### src/rtl/sched_pkg.sv
// Shared scheduler types: task index, period and the release request
// bundle handed from the release generator to the scheduler core.
package sched_pkg;

    localparam int NUM_TASKS = 4;
    localparam int PERIOD_W  = 16;
    localparam int ID_W      = $clog2(NUM_TASKS);

    typedef logic [ID_W-1:0]     task_id_t;
    typedef logic [PERIOD_W-1:0] period_t;

    typedef struct packed {
        logic     valid;
        task_id_t id;
    } rel_req_t;

endpackage

### src/rtl/task_timer.sv
// Per-task period timer: holds the period register and counter, and
// strobes evt for one cycle each time the period elapses.
module task_timer #(
    parameter int PERIOD_W = sched_pkg::PERIOD_W
) (
    input  logic                clk,
    input  logic                rst,
    input  logic                en,
    input  logic                cfg_we,
    input  logic [PERIOD_W-1:0] cfg_period,
    output logic                evt
);

    logic [PERIOD_W-1:0] cnt_q, cnt_d;
    logic [PERIOD_W-1:0] period_q, period_d;

    always_comb begin
        cnt_d    = cnt_q;
        period_d = period_q;
        evt      = 1'b0;
        // a write restarts the timer and swallows this cycle's event
        if (cfg_we) begin
            period_d = cfg_period;
            cnt_d    = '0;
        end else if (en && (period_q != '0)) begin
            if (cnt_q == period_q - 1'b1) begin
                cnt_d = '0;
                evt   = 1'b1;
            end else begin
                cnt_d = cnt_q + 1'b1;
            end
        end
    end

    always_ff @(posedge clk or negedge rst) begin
        if (!rst) begin
            cnt_q    <= '0;
            period_q <= '0;
        end else begin
            cnt_q    <= cnt_d;
            period_q <= period_d;
        end
    end

endmodule

### src/rtl/task_release_gen.sv
// Periodic job-release generator: one timer per task, pending bits,
// a single-entry output slot with fixed priority and overrun flags.
module task_release_gen #(
    parameter int NUM_TASKS = sched_pkg::NUM_TASKS,
    parameter int PERIOD_W  = sched_pkg::PERIOD_W,
    parameter int ID_W      = $clog2(NUM_TASKS)
) (
    input  logic                 clk,
    input  logic                 rst,
    input  logic                 en,
    input  logic                 cfg_we,
    input  logic [ID_W-1:0]      cfg_id,
    input  logic [PERIOD_W-1:0]  cfg_period,
    output logic                 rel_valid,
    output logic [ID_W-1:0]      rel_id,
    input  logic                 rel_ready,
    output logic [NUM_TASKS-1:0] overrun,
    input  logic                 overrun_clr
);

    logic [NUM_TASKS-1:0] evt;
    logic [NUM_TASKS-1:0] pending_q, pending_d;
    logic [NUM_TASKS-1:0] ovr_q, ovr_d;
    logic                 slot_valid_q, slot_valid_d;
    logic [ID_W-1:0]      slot_id_q, slot_id_d;
    logic [ID_W-1:0]      sel_id;
    logic                 any_pend;
    logic                 slot_free;
    logic                 load;

    for (genvar gi = 0; gi < NUM_TASKS; gi++) begin : g_timer
        task_timer #(
            .PERIOD_W (PERIOD_W)
        ) u_timer (
            .clk        (clk),
            .rst        (rst),
            .en         (en),
            .cfg_we     (cfg_we && (cfg_id == ID_W'(gi))),
            .cfg_period (cfg_period),
            .evt        (evt[gi])
        );
    end

    // lowest pending index wins (rate-monotonic order)
    always_comb begin
        sel_id   = '0;
        any_pend = 1'b0;
        for (int i = NUM_TASKS - 1; i >= 0; i--) begin
            if (pending_q[i]) begin
                sel_id   = ID_W'(i);
                any_pend = 1'b1;
            end
        end
    end

    always_comb begin
        slot_free    = !slot_valid_q || rel_ready;
        load         = slot_free && any_pend;
        slot_valid_d = slot_valid_q;
        slot_id_d    = slot_id_q;
        if (slot_free) begin
            slot_valid_d = any_pend;
            if (any_pend) begin
                slot_id_d = sel_id;
            end
        end
    end

    always_comb begin
        pending_d = pending_q;
        ovr_d     = overrun_clr ? '0 : ovr_q;
        for (int i = 0; i < NUM_TASKS; i++) begin
            if (load && (sel_id == ID_W'(i))) begin
                pending_d[i] = 1'b0;
            end
            // a refill while the old release moves to the slot is no overrun
            if (evt[i]) begin
                pending_d[i] = 1'b1;
                if (pending_q[i] && !(load && (sel_id == ID_W'(i)))) begin
                    ovr_d[i] = 1'b1;
                end
            end
            if (cfg_we && (cfg_id == ID_W'(i))) begin
                pending_d[i] = 1'b0;
            end
        end
    end

    always_ff @(posedge clk or negedge rst) begin
        if (!rst) begin
            pending_q    <= '0;
            ovr_q        <= '0;
            slot_valid_q <= 1'b0;
            slot_id_q    <= '0;
        end else begin
            pending_q    <= pending_d;
            ovr_q        <= ovr_d;
            slot_valid_q <= slot_valid_d;
            slot_id_q    <= slot_id_d;
        end
    end

    assign rel_valid = slot_valid_q;
    assign rel_id    = slot_id_q;
    assign overrun   = ovr_q;

endmodule

### config.mk
export PLATFORM = asap7
export DESIGN_NAME = task_release_gen
export DESIGN_NICKNAME = d
export VERILOG_FILES = /design/src/rtl/sched_pkg.sv /design/src/rtl/task_timer.sv /design/src/rtl/task_release_gen.sv
export SDC_FILE = /design/constraint.sdc
export NUM_CORES = 1
export LEC_CHECK = 0
export BUFFER_PORTS_ARGS = -buffer_cell BUFx2_ASAP7_75t_R
export CAP_MARGIN = 20
export CELL_PAD_IN_SITES_DETAIL_PLACEMENT = 1
export CELL_PAD_IN_SITES_GLOBAL_PLACEMENT = 1
export CORE_ASPECT_RATIO = 1.1
export CORE_MARGIN = 1.2
export CORE_UTILIZATION = 55
export CORNER = BC
export DETAILED_ROUTE_END_ITERATION = 12
export PLACE_DENSITY = 0.84
export SETUP_SLACK_MARGIN = 30.0
export SLEW_MARGIN = 20
export SYNTH_ARGS = -nofsm -noshare
export SYNTH_HDL_FRONTEND = slang
export SYNTH_HIERARCHICAL = 1
export SYNTH_MINIMUM_KEEP_SIZE = 0
export SYNTH_SLANG_ARGS = --single-unit
### constraint.sdc
# times in ps, capacitances in fF
create_clock -name clk -period 754 [get_ports clk]
set_input_delay 75.4 -clock clk [delete_from_list [all_inputs] [get_ports clk]]
set_output_delay 75.4 -clock clk [all_outputs]
set_load 10 [all_outputs]
==> results of run 1 <==
[layout make-up]
type,instances,area share
sequential,139,0.338
tap,124,0.0232
tie,139,0.0389
inverter,97,0.0272
clock inverter,11,0.00644
timing repair buffer,36,0.0190
clock buffer,21,0.0268
multi-input combinational,759,0.521
[worst min path at each step]
stage	end	slack, ps	depth (start not counted)	start
after global routing	overrun[2]$_DFF_PN0_	18	2	overrun_clr
after floorplan	overrun[2]$_DFF_PN0_	37	1	overrun[2]$_DFF_PN0_
after global placement	overrun[2]$_DFF_PN0_	43	1	overrun[2]$_DFF_PN0_
after detailed placement	overrun[2]$_DFF_PN0_	44	1	overrun[2]$_DFF_PN0_
final	g_timer[3].u_timer/cnt_q[9]$_DFFE_PN0P_	21	1	rst
after CTS	overrun[2]$_DFF_PN0_	20	2	overrun_clr
[synthesized netlist by cell type]
| library cell | instances | area share |
|---|---|---|
| OR5x1 | 12 | 0.0097 |
| BUFx6f | 13 | 0.013 |
| TIEHIx1 | 5 | 0.0015 |
| AO21x1 | 132 | 0.080 |
| AO22x2 | 2 | 0.0020 |
| OAI21x1 | 22 | 0.018 |
| AND2x2 | 20 | 0.012 |
| AND4x1 | 32 | 0.023 |
| AO211x2 | 4 | 0.0065 |
| BUFx3 | 20 | 0.012 |
| AND3x4 | 4 | 0.0057 |
| OR3x2 | 12 | 0.0085 |
| AND5x2 | 4 | 0.0081 |
| OA211x2 | 5 | 0.0040 |
| AOI21x1 | 74 | 0.060 |
| NOR3x1 | 8 | 0.0089 |
| BUFx2 | 28 | 0.014 |
| OR2x2 | 21 | 0.013 |
| AND5x1 | 20 | 0.016 |
| OA22x2 | 8 | 0.0081 |
| XNOR2x2 | 28 | 0.031 |
| OR4x1 | 36 | 0.025 |
| OA21x2 | 12 | 0.0085 |
| NAND2x1 | 90 | 0.055 |
| NAND3x1 | 8 | 0.0089 |
| OR3x1 | 52 | 0.032 |
| AO22x1 | 2 | 0.0018 |
| XOR2x2 | 48 | 0.053 |
| AOI211x1 | 4 | 0.0049 |
| DFFASRHQNx1 | 139 | 0.37 |
| AND3x1 | 31 | 0.019 |
| NOR2x1 | 66 | 0.040 |
| INVx1 | 97 | 0.029 |
| AOI22x1 | 2 | 0.0020 |
[power groups by stage]
stage	Combinational, W	Sequential, W	Clock, W
2_1_floorplan	0.000426	0.000383	0
3_3_place_gp	0.000436	0.000407	0
3_5_place_dp	0.000443	0.000408	0
4_1_cts	0.000446	0.000404	0.000293
5_1_grt	0.000467	0.000409	0.000301
6_report	0.000447	0.000404	0.000291
[cells by family (layout without fill, tap and decap cells)]
kind of cell              after synthesis  after routing  synth area share
other                                   5            139           0.00152
AOI/OAI and AO/OA                     267            267             0.196
xor gates and xnor gates               76             76            0.0845
and+or+nand+nor                       416            416             0.284
DFF                                   139            139             0.365
buffers and inverters                 158            165            0.0689
[cells in the final DEF (no fill, tap or decap), types with 28 or more instances in the layout]
cell / n
DFFASRHQNx1: 139
TIEHIx1: 139
AO21x1: 132
INVx1: 97
NAND2x1: 90
AOI21x1: 74
NOR2x1: 66
OR3x1: 52
XOR2x2: 48
OR4x1: 36
AND4x1: 32
AND3x1: 31
BUFx2: 29
XNOR2x2: 28
[state kept, by name (all words and copies together) (netlist names)]
signal	flops
rel_valid	1
g_timer.u_timer/period_q	64
overrun	4
pending_q	4
rel_id	2
g_timer.u_timer/cnt_q	64
[per-stage QoR]
| step | cell area [um^2] | instances | setup slack (ps) | hold WS (ps) |
|---|---|---|---|---|
| after global routing | 156 | 1326 | 437 | 18.0 |
| after floorplan | 150 | 1195 | 463 | 37.4 |
| after global placement | 151 | 1293 | 449 | 43.4 |
| final | 156 | 1326 | 443 | 21.1 |
| after CTS | 156 | 1326 | 446 | 20.4 |
| after detailed placement | 151 | 1294 | 449 | 43.9 |
[metal layers]
metal  vias up  global-route usage  part of all wire
M7           -                   0                 0
M6           0                   0                 0
M5           0              0.0159             0.011
M4          32              0.0192             0.085
M3         454               0.228              0.53
M2        5816               0.257              0.37
M1        3801                   -                 -
==> reports/results.txt, run 1 <==
Max Slew Vio Count: 0
Hold crit path type: primary input to asynchronous set/reset pin
Crit. Startpoint: g_timer[2].u_timer/period_q[2]$_DFFE_PN0P_
Grt ovf: 0
Die outline height: 19.4 um
Highest Clock Rate: 3210 MHz
Die width: 17.8 um
I/O Pins: 31
Num CTS Buffers: 17
Post-Route Utilization: 0.606
Critical Path Start Type: flop
Routability Congestion: 0.563
DRT antenna net count: 0
Filler cells: 1,914
H-tree levels: 4
WP depth: 9
Rel. slew slack: 0.446
Fin crit period: 311 ps
DR vias/cell: 7.62
Crit-path max FO: 19
CTS root buf: BUFx4
Total negative slack: 0 ps
M2 wire length: 1.14 mm
CP top delay family: simple AND/OR/NAND/NOR gates
CTS sink cnt: 139
CP Capture Type: flop
Status: finished, final reports clean
Max Cap Violations: 0
Worst Path Required: 802 ps
Post-DP HPWL: 2.11 mm
Static leakage: 82.7 nW
Via count: 10,103
DR WL M4: 258 um
Comb pwr share: 0.392
DRC: 0
Number of synthesized register bits: 139
Worst path slowest cell: DFFASRHQNx1
Warnings, synthesis: 36
Cell Chain, Critical Path: AND3x1 > AND5x1 > XNOR2x2 > AND5x1 > AND5x2 > AND3x1 > INVx1 > OR3x1 > OAI21x1
First-pass GRT wire length: 4.89 mm
Setup CP Type: flop to flop
Gate Count Post-Synth: 1,061
Clock share of power: 0.255
Unique masters post-synth: 34
Pint: 0.000707 W
Cts hold-fix bufs: 0
Clock skew: 4.66 ps
FP Rows: 62
Tot GR Track Use: 0.107
WL final: 3.05 mm
# diodes: 0
Vias in the first global route: 9,451
Area growth syn-to-layout: 8.28%
Setup bufs post-CTS: 0
Post_cts resized: 0
Syn avg cell area: 0.136 um^2
Sequential fraction of the synthesis area: 0.365
Share of cells above drive strength 1: 0.196
FF-to-FF Start: g_timer[2].u_timer/period_q[2]$_DFFE_PN0P_
NumNets Final: 1,213
Net Sw Frac: 0.381
Net switching power: 0.000435 W
Sequential Power Share: 0.354
Crit path buffers/inverters: 1
Core footprint: 258 um^2
FF-to-FF path depth: 9
Mapped Area: 144 um^2
Clock-pin slew on the worst setup and hold paths: 12 ps
CP max stage delay: 51 ps
Worst Setup EP: overrun[2]$_DFF_PN0_
Clk Latency, worst-skew pair: 63 ps
Power Dens Cells: 7320 nW/um^2
Tcrit/Tclk final: 0.413
Largest net degree at the start of global routing: 61
CTS max path bufs: 2
Final number of hold-violating endpoints: 0
Starting Density: 0.560
First-pass iteration count of the detailed router: 4
Routed len/inst: 2.30 um
Worst reg-to-reg setup slack: 443 ps
Multi-input logic area: 81.3 um^2
I/O Buffers: 30
Slew @ Worst Pin: 177 ps
M3 routed WL: 1.62 mm
Setup violators final: 0
VDD IR-drop max: 0.00324 V
Pwr Total: 0.00114 W
Unrepaired setup endpoints after global routing: false
Worst EP arrival: 360 ps
Critical R2R Capture: overrun[2]$_DFF_PN0_
CTS tree: done
DRT iter0 DRCs: 232
Reg area: 52.7 um^2
Die footprint: 346 um^2
Note: power is estimated with default switching activity, not from simulation.
==> run 2: changes to the inputs <==
ABC_AREA = 1   (was default)
CORE_UTILIZATION = 46   (was 55)
PLACE_DENSITY = 0.75   (was 0.84)
clock period = 260 ps   (was 754 ps; I/O delays follow)
==> run 2 against run 1 <==
  * Via count grew 30%
  * Design area grew 38%
  * Final cell count grew 46%
  * Die area grew 46%
  * Setup slack lost 440 ps
  * First-iteration DRC count shrank 17%
  * Critical endpoint is now pending_q[1]$_DFFE_PN0P_
  * Highest routed layer unchanged
==> reports/results.txt, run 2 <==
Status: finished, final reports clean
M2 wire length: 1.56 mm (+37%)
Post-Route Utilization: 0.545 (-0.0613)
Setup violators final: 0 (unchanged)
Cell Chain, Critical Path: NAND2x2 > NOR2x2 > NAND2x2 > NOR2x2 > XOR2x2 > OAI21x1 > NOR2x1 > NAND2x1 > NOR2x1 > AND4x1 > INVx2 > AOI21x1
Starting Density: 0.467 (-0.0928)
CP Capture Type: flop
Slew @ Worst Pin: 144 ps (-33.1 ps)
Static leakage: 125 nW (+51%)
Worst path slowest cell: DFFASRHQNx1
CTS max path bufs: 2 (unchanged)
CP top delay family: simple AND/OR/NAND/NOR gates
Num CTS Buffers: 17 (unchanged)
Tcrit/Tclk final: 0.995 (+0.582)
Clk Latency, worst-skew pair: 66 ps (+2 ps)
Unique masters post-synth: 38 (+12%)
Clock share of power: 0.256 (about the same)
Crit path buffers/inverters: 1 (unchanged)
Share of cells above drive strength 1: 0.247 (+0.0509)
Vias in the first global route: 12,791 (+35%)
Die width: 21.5 um (+21%)
Sequential Power Share: 0.254 (-0.100)
Power Dens Cells: 15,200 nW/um^2 (+110%)
Tot GR Track Use: 0.0996 (-0.00763)
Net Sw Frac: 0.430 (+0.0493)
Synthesized-area fraction occupied by and/or/nand/nor cells: 0.337 (+0.0526)
Gate Count Post-Synth: 1,466 (+38%)
Reg area: 52.7 um^2 (unchanged)
Crit-path max FO: 8 (-11)
Hold crit path type: primary input to asynchronous set/reset pin
Final number of hold-violating endpoints: 0 (unchanged)
Post-synth top flop: DFFASRHQNx1
FF-to-FF path depth: 12 (+3)
Rel. slew slack: 0.549 (+0.104)
CP max stage delay: 51 ps (about the same)
Clock skew: 4.71 ps (+0.0426 ps)
Routability Congestion: 0.569 (+1.1%)
Largest family of logic cells by synthesized area: simple AND/OR/NAND/NOR gates
Via count: 13,139 (+30%)
Yosys top cell by area: DFFASRHQNx1
Comb pwr share: 0.490 (+0.098)
FP Rows: 77 (+24%)
Syn avg cell area: 0.126 um^2 (-7.1%)
Post-synthesis xor/xnor area fraction: 0.0561 (-0.0284)
I/O Pins: 31 (unchanged)
DR vias/cell: 6.77 (-11%)
Most common cell after layout, fill and taps aside: OAI21x1
Routed len/inst: 2.08 um (-9.4%)
DRT antenna net count: 0 (unchanged)
Die footprint: 504 um^2 (+46%)
Pwr Total: 0.00329 W (+190%)
Final Hold Slack: 3.26 ps (-17.9 ps)
Most frequent cells in the layout: OAI21x1 (208), NAND2x1 (207), INVx1 (185)
Most instantiated cells after synthesis: NAND2x1 (216), OAI21x1 (208), NOR2x1 (189), INVx1 (188), DFFASRHQNx1 (139)
CTS sink cnt: 139 (unchanged)
WP depth: 12 (+3)
Max Cap Violations: 0 (unchanged)
NumNets Final: 1,799 (+48%)
Grt ovf: 0 (unchanged)
Pint: 0.00187 W (+160%)
# diodes: 0 (unchanged)
Worst EP arrival: 307 ps (-53 ps)
DRT iter0 DRCs: 192 (-17%)
First-pass GRT wire length: 6.50 mm (+33%)
I/O Buffers: 30 (unchanged)
CTS root buf: BUFx4
Multi-input logic area: 117 um^2 (+44%)
VDD IR-drop max: 0.00468 V (+44%)
Max Slew Vio Count: 0 (unchanged)
Largest net degree at the start of global routing: 42 (-31%)
H-tree levels: 4 (unchanged)
Die outline height: 23.4 um (+21%)
Number of synthesized register bits: 139 (unchanged)
DRC: 0 (unchanged)
Area growth syn-to-layout: 16.7%
Synth async-reset ratio: 1.00 (unchanged)
Warnings, synthesis: 36 (unchanged)
Mapped Area: 185 um^2 (+28%)
Top post-synthesis cells by area: DFFASRHQNx1 (28%), OAI21x1 (13%), NAND2x1 (10%), NOR2x1 (8.9%), INVx1 (4.4%)
Unrepaired setup endpoints after global routing: true
Critical Path Start Type: flop
Clock-pin slew on the worst setup and hold paths: 16 ps (+5 ps)
WL final: 4.04 mm (+33%)
Compound-Gate Fraction of Synth Area: 0.233 (+0.0373)
Fin crit period: 259 ps (-52.5 ps)
Filler cells: 2,917 (+52%)
Cell with the most instances after synthesis: NAND2x1
M3 routed WL: 2.22 mm (+38%)
Share of the synthesized area in the top cell type: 0.285 (-0.0807)
DR WL M4: 196 um (-24%)
Largest regs: g_timer.u_timer/cnt_q (64), g_timer.u_timer/period_q (64)
Sequential fraction of the synthesis area: 0.285 (-0.0807)
First-pass iteration count of the detailed router: 4 (unchanged)
Setup CP Type: flop to flop
Highest Clock Rate: 3860 MHz (+20%)
Worst Path Required: 308 ps (-494 ps)
Post-DP HPWL: 2.94 mm (+40%)
Adder and majority cell fraction of the synthesized area: 0 (unchanged)
CTS tree: done
Total negative slack: 0 ps (unchanged)
Net switching power: 0.00142 W (+230%)
Core footprint: 396 um^2 (+54%)
-- run 2: cell types whose count changed in the layout (fill, tap and decap cells not counted), sizes merged, moves of 51 or more --
cell / previous run / this run
OR3: 64 / 4
AO21: 132 / 81
INV: 108 / 204
BUF: 57 / 252
OAI21: 22 / 208
NAND2: 90 / 250
NOR2: 66 / 211
-- run 2: final timing paths --
path | slack (ps) | endpoint | from
min in group clk | 4 | g_timer[0].u_timer/period_q[1]$_DFFE_PN0P_ | cfg_period[1]
hold / removal | 3 | g_timer[1].u_timer/period_q[7]$_DFFE_PN0P_ | rst
hold reg to reg | 40 | rel_id[1]$_DFFE_PN0P_ | rel_id[1]$_DFFE_PN0P_
setup reg to reg | 1 | pending_q[1]$_DFFE_PN0P_ | g_timer[1].u_timer/period_q[0]$_DFFE_PN0P_
setup / recovery | 1 | pending_q[1]$_DFFE_PN0P_ | g_timer[1].u_timer/period_q[0]$_DFFE_PN0P_
max in group asynchronous | 195 | g_timer[1].u_timer/period_q[11]$_DFFE_PN0P_ | rst
-- run 2: metrics by stage --
stage,area [um^2],setup WS (ps),cells
finish,216,1.20,1942
global route,216,-5.02,1942
CTS,214,4.34,1922
detailed placement,199,2.86,1805
global placement,199,7.02,1805
floorplan,191,-3.81,1600
-- run 2: worst register-to-register path, delay by kind of cell, from the launching register on --
family	cells	stage delay [ps]
xor+xnor	1	29
flops	1	51
simple gates	8	135
compound gates	2	18
buf+inv	1	10
-- run 2: area by class of cell --
cell class              count  share of cell area
tie cells                 139              0.0282
well taps                 154              0.0208
repair buffers            231              0.0976
clock buffers              21              0.0189
inverters                 194              0.0405
multi-input cells        1053               0.544
flip-flops and latches    139               0.244
clock inverters            11             0.00567
-- run 2: per-layer routing --
metal,track usage,up-vias,share of wire
M6,0,0,0
M4,0.0171,48,0.049
M3,0.223,383,0.55
M2,0.223,7573,0.39
M1,-,5135,-
M5,0.0166,0,0.014
M7,0,-,0
-- run 2: what timing repair did --
item,4_1_cts,5_1_grt
gates resized for setup,41,8
hold buffers,41,11
endpoints found under the hold margin,109,20
setup buffers,38,8
pin swaps,56,52
endpoints found under the setup margin,72,72
gates cloned,6,1
-- run 2: kinds of logic after synthesis --
family | after synthesis
AO/OA/AOI/OAI | 385
buffers and inverters | 270
other | 5
flip-flops | 139
AND/OR/NAND/NOR | 603
XOR/XNOR | 64
-- run 2: power by group through the flow --
stage               sequential [W]  combinational [W]  clock (W)
finish                    0.000835            0.00161   0.000843
global route              0.000842            0.00168   0.000881
CTS                       0.000835            0.00159   0.000850
detailed placement        0.000846            0.00148          0
global placement          0.000844            0.00146          0
floorplan                 0.000852            0.00128          0
==> run 3: changes to the inputs <==
CORE_UTILIZATION = 47   (was 46)
CTS_BUF_LIST = BUFx4_ASAP7_75t_R BUFx8_ASAP7_75t_R   (was default)
PLACE_DENSITY = 0.76   (was 0.75)
SLEW_MARGIN = 10   (was 20)
==> run 3 against run 2 <==
  * Combinational power shrank 3%
  * Design area is 1.9% lower
  * Total power decreased by 5.4%
  * Via count decreased by 1.4%
  * Global-route usage shrank 0.16 points
  * Setup slack better by 2.6 ps
  * Sequential power is 0.5% lower
  * Worst hold slack improved by 1.9 ps
  * Largest power group unchanged
  * Highest routed layer unchanged
==> reports/results.txt, run 3 (same netlist as run 2, synthesis figures left out) <==
Pwr Total: 0.00311 W (-5.4%)
Vias in the first global route: 12,668 (-0.96%)
Max Cap Violations: 0 (unchanged)
I/O Pins: 31 (unchanged)
Power Dens Cells: 14,700 nW/um^2 (-3.6%)
Tcrit/Tclk final: 0.985 (-0.0101)
CTS max path bufs: 2 (unchanged)
FP Rows: 76 (-1.3%)
# diodes: 0 (unchanged)
Busiest grt layer: M3
Unrepaired setup endpoints after global routing: true
Net Sw Frac: 0.448 (+0.0172)
Worst EP arrival: 302 ps (-5 ps)
Setup CP Type: flop to flop
Routability Congestion: 0.559 (-1.7%)
Clock-pin slew on the worst setup and hold paths: 17 ps (about the same)
Status: finished, final reports clean
Final number of hold-violating endpoints: 0 (unchanged)
Setup violators final: 0 (unchanged)
Crit. Startpoint: g_timer[3].u_timer/period_q[2]$_DFFE_PN0P_
CTS sink cnt: 139 (unchanged)
Die width: 21.3 um (-0.95%)
CTS root buf: BUFx4
M3 GRT Util: 0.227 (+0.00408)
Via count: 12,949 (-1.4%)
Fin cells: 1,916 (-1.3%)
Clock share of power: 0.231 (-0.025)
Tot GR Track Use: 0.0980 (-0.00160)
Filler cells: 2,840 (-2.6%)
Routed len/inst: 2.04 um (-2.0%)
Rel. slew slack: 0.654 (+0.105)
Grt ovf: 0 (unchanged)
FF-to-FF Start: g_timer[3].u_timer/period_q[2]$_DFFE_PN0P_
VDD IR-drop max: 0.00488 V (+4.3%)
Highest Clock Rate: 3900 MHz (+1.0%)
Hold crit path type: primary input to flop
Hold wc startpoint: cfg_period[7]
Max Slew Vio Count: 0 (unchanged)
Worst reg-to-reg setup slack: 4 ps (+3 ps)
Sequential Power Share: 0.267 (+0.013)
Die footprint: 495 um^2 (-1.9%)
Comb pwr share: 0.502 (+0.012)
Core footprint: 387 um^2 (-2.4%)
First-pass GRT wire length: 6.26 mm (-3.7%)
Largest net degree at the start of global routing: 42 (unchanged)
M4 Use GR: 0.0154 (-0.00165)
Area growth syn-to-layout: 14.5%
Slew @ Worst Pin: 111 ps (-33.5 ps)
Post-Route Utilization: 0.548 (+0.00301)
Dpl cells: 1,804 (-0.055%)
Most common cell after layout, fill and taps aside: NAND2x1
Critical Path Start Type: flop
Most frequent cells in the layout: NAND2x1 (214), OAI21x1 (208), NOR2x1 (188)
Crit-path max FO: 7 (-1)
Post-DP HPWL: 2.93 mm (-0.44%)
DRT antenna net count: 0 (unchanged)
DRT iter0 DRCs: 175 (-8.9%)
Fin crit period: 256 ps (-2.63 ps)
Worst Path Required: 306 ps (-2 ps)
First-pass iteration count of the detailed router: 5 (+1)
Starting Density: 0.478 (+0.0116)
CTS tree: done
Clock skew: 4.97 ps (+0.267 ps)
WL final: 3.91 mm (-3.3%)
Die outline height: 23.2 um (-0.96%)
M2 Use GR: 0.211 (-0.0122)
DR vias/cell: 6.76 (-0.11%)
Clk Latency, worst-skew pair: 62 ps (-4 ps)
H-tree levels: 4 (unchanged)
Net switching power: 0.00139 W (-1.6%)
Share of cells above drive strength 1: 0.228 (-0.0187)
DRC: 0 (unchanged)
CP Capture Type: flop
Largest regs: g_timer.u_timer/cnt_q (64), g_timer.u_timer/period_q (64)
Num CTS Buffers: 17 (unchanged)
I/O Buffers: 30 (unchanged)
Pint: 0.00172 W (-8.3%)
Static leakage: 120 nW (-3.6%)
NumNets Final: 1,775 (-1.3%)
## run 3: cell count changes in the layout (fill, tap and decap cells not counted), sizes merged
cell / change
INV: +2
AND2: -1
BUF: -26
CKINVDC: +1
## run 3: worst paths after layout
path	to	cells after the start
min in group asynchronous	g_timer[1].u_timer/period_q[4]$_DFFE_PN0P_	4
max in group asynchronous	g_timer[1].u_timer/period_q[11]$_DFFE_PN0P_	4
min	g_timer[1].u_timer/period_q[7]$_DFFE_PN0P_	4
min reg2reg	rel_id[1]$_DFFE_PN0P_	1
max reg2reg	overrun[3]$_DFF_PN0_	12
max	overrun[3]$_DFF_PN0_	12
## run 3: what timing repair did
action / in CTS / in global routing
pin swaps: 49 / 59
endpoints found under the hold margin: 103 / 0
setup buffers: 21 / 13
hold buffers: 41 / 0
gates resized for setup: 25 / 11
gates cloned: 3 / 2
setup endpoints to repair: 72 / 72
## run 3: layout make-up
class	count	area, um^2	area share
Clock inverter	14	1.76	0.00833
Tie cell	139	6.08	0.0287
Timing Repair Buffer	208	18.9	0.0891
Clock buffer	18	3.00	0.0142
Tap cell	152	4.43	0.0209
Sequential cell	139	52.7	0.249
Multi-Input combinational cell	1052	116	0.549
Inverter	194	8.69	0.0410
## run 3: critical path, stage by stage, from the launching register on
cell         delay [ps]
DFFASRHQNx1          47
NAND2x1              21
NOR2x2               22
BUFx3                20
XOR2x2               24
XOR2x2               22
NOR2x1                7
AND2x2               15
NAND2x1               7
NOR2x1                7
AND4x1               26
NAND2x1               9
OAI22x1              10
## run 3: routing by layer
| layer | vias up | wire length, um | share of wire |
|---|---|---|---|
| M3 | 356 | 2190 | 0.56 |
| M7 | - | 0 | 0 |
| M5 | 0 | 66 | 0.017 |
| M2 | 7449 | 1480 | 0.38 |
| M1 | 5089 | - | - |
| M6 | 0 | 0 | 0 |
| M4 | 55 | 170 | 0.044 |
## run 3: power groups by stage
| stage | clock network [W] | registers [W] | logic, W |
|---|---|---|---|
| 5_1_grt | 0.000750 | 0.000837 | 0.00164 |
| 3_5_place_dp | 0 | 0.000847 | 0.00147 |
| 4_1_cts | 0.000722 | 0.000831 | 0.00154 |
| 6_report | 0.000718 | 0.000831 | 0.00156 |
| 2_1_floorplan | 0 | 0.000852 | 0.00128 |
| 3_3_place_gp | 0 | 0.000845 | 0.00146 |
## run 3: through the flow
stage	hold slack (ps)	worst slack (ps)	area [um^2]	setup TNS [ps]
after floorplan	9.10	-3.81	191	-145
after detailed placement	35.8	3.49	199	0
after global placement	35.8	6.64	199	0
final	5.17	3.83	212	0
after global routing	0.429	-4.45	212	-39.6
after CTS	1.73	5.14	210	0
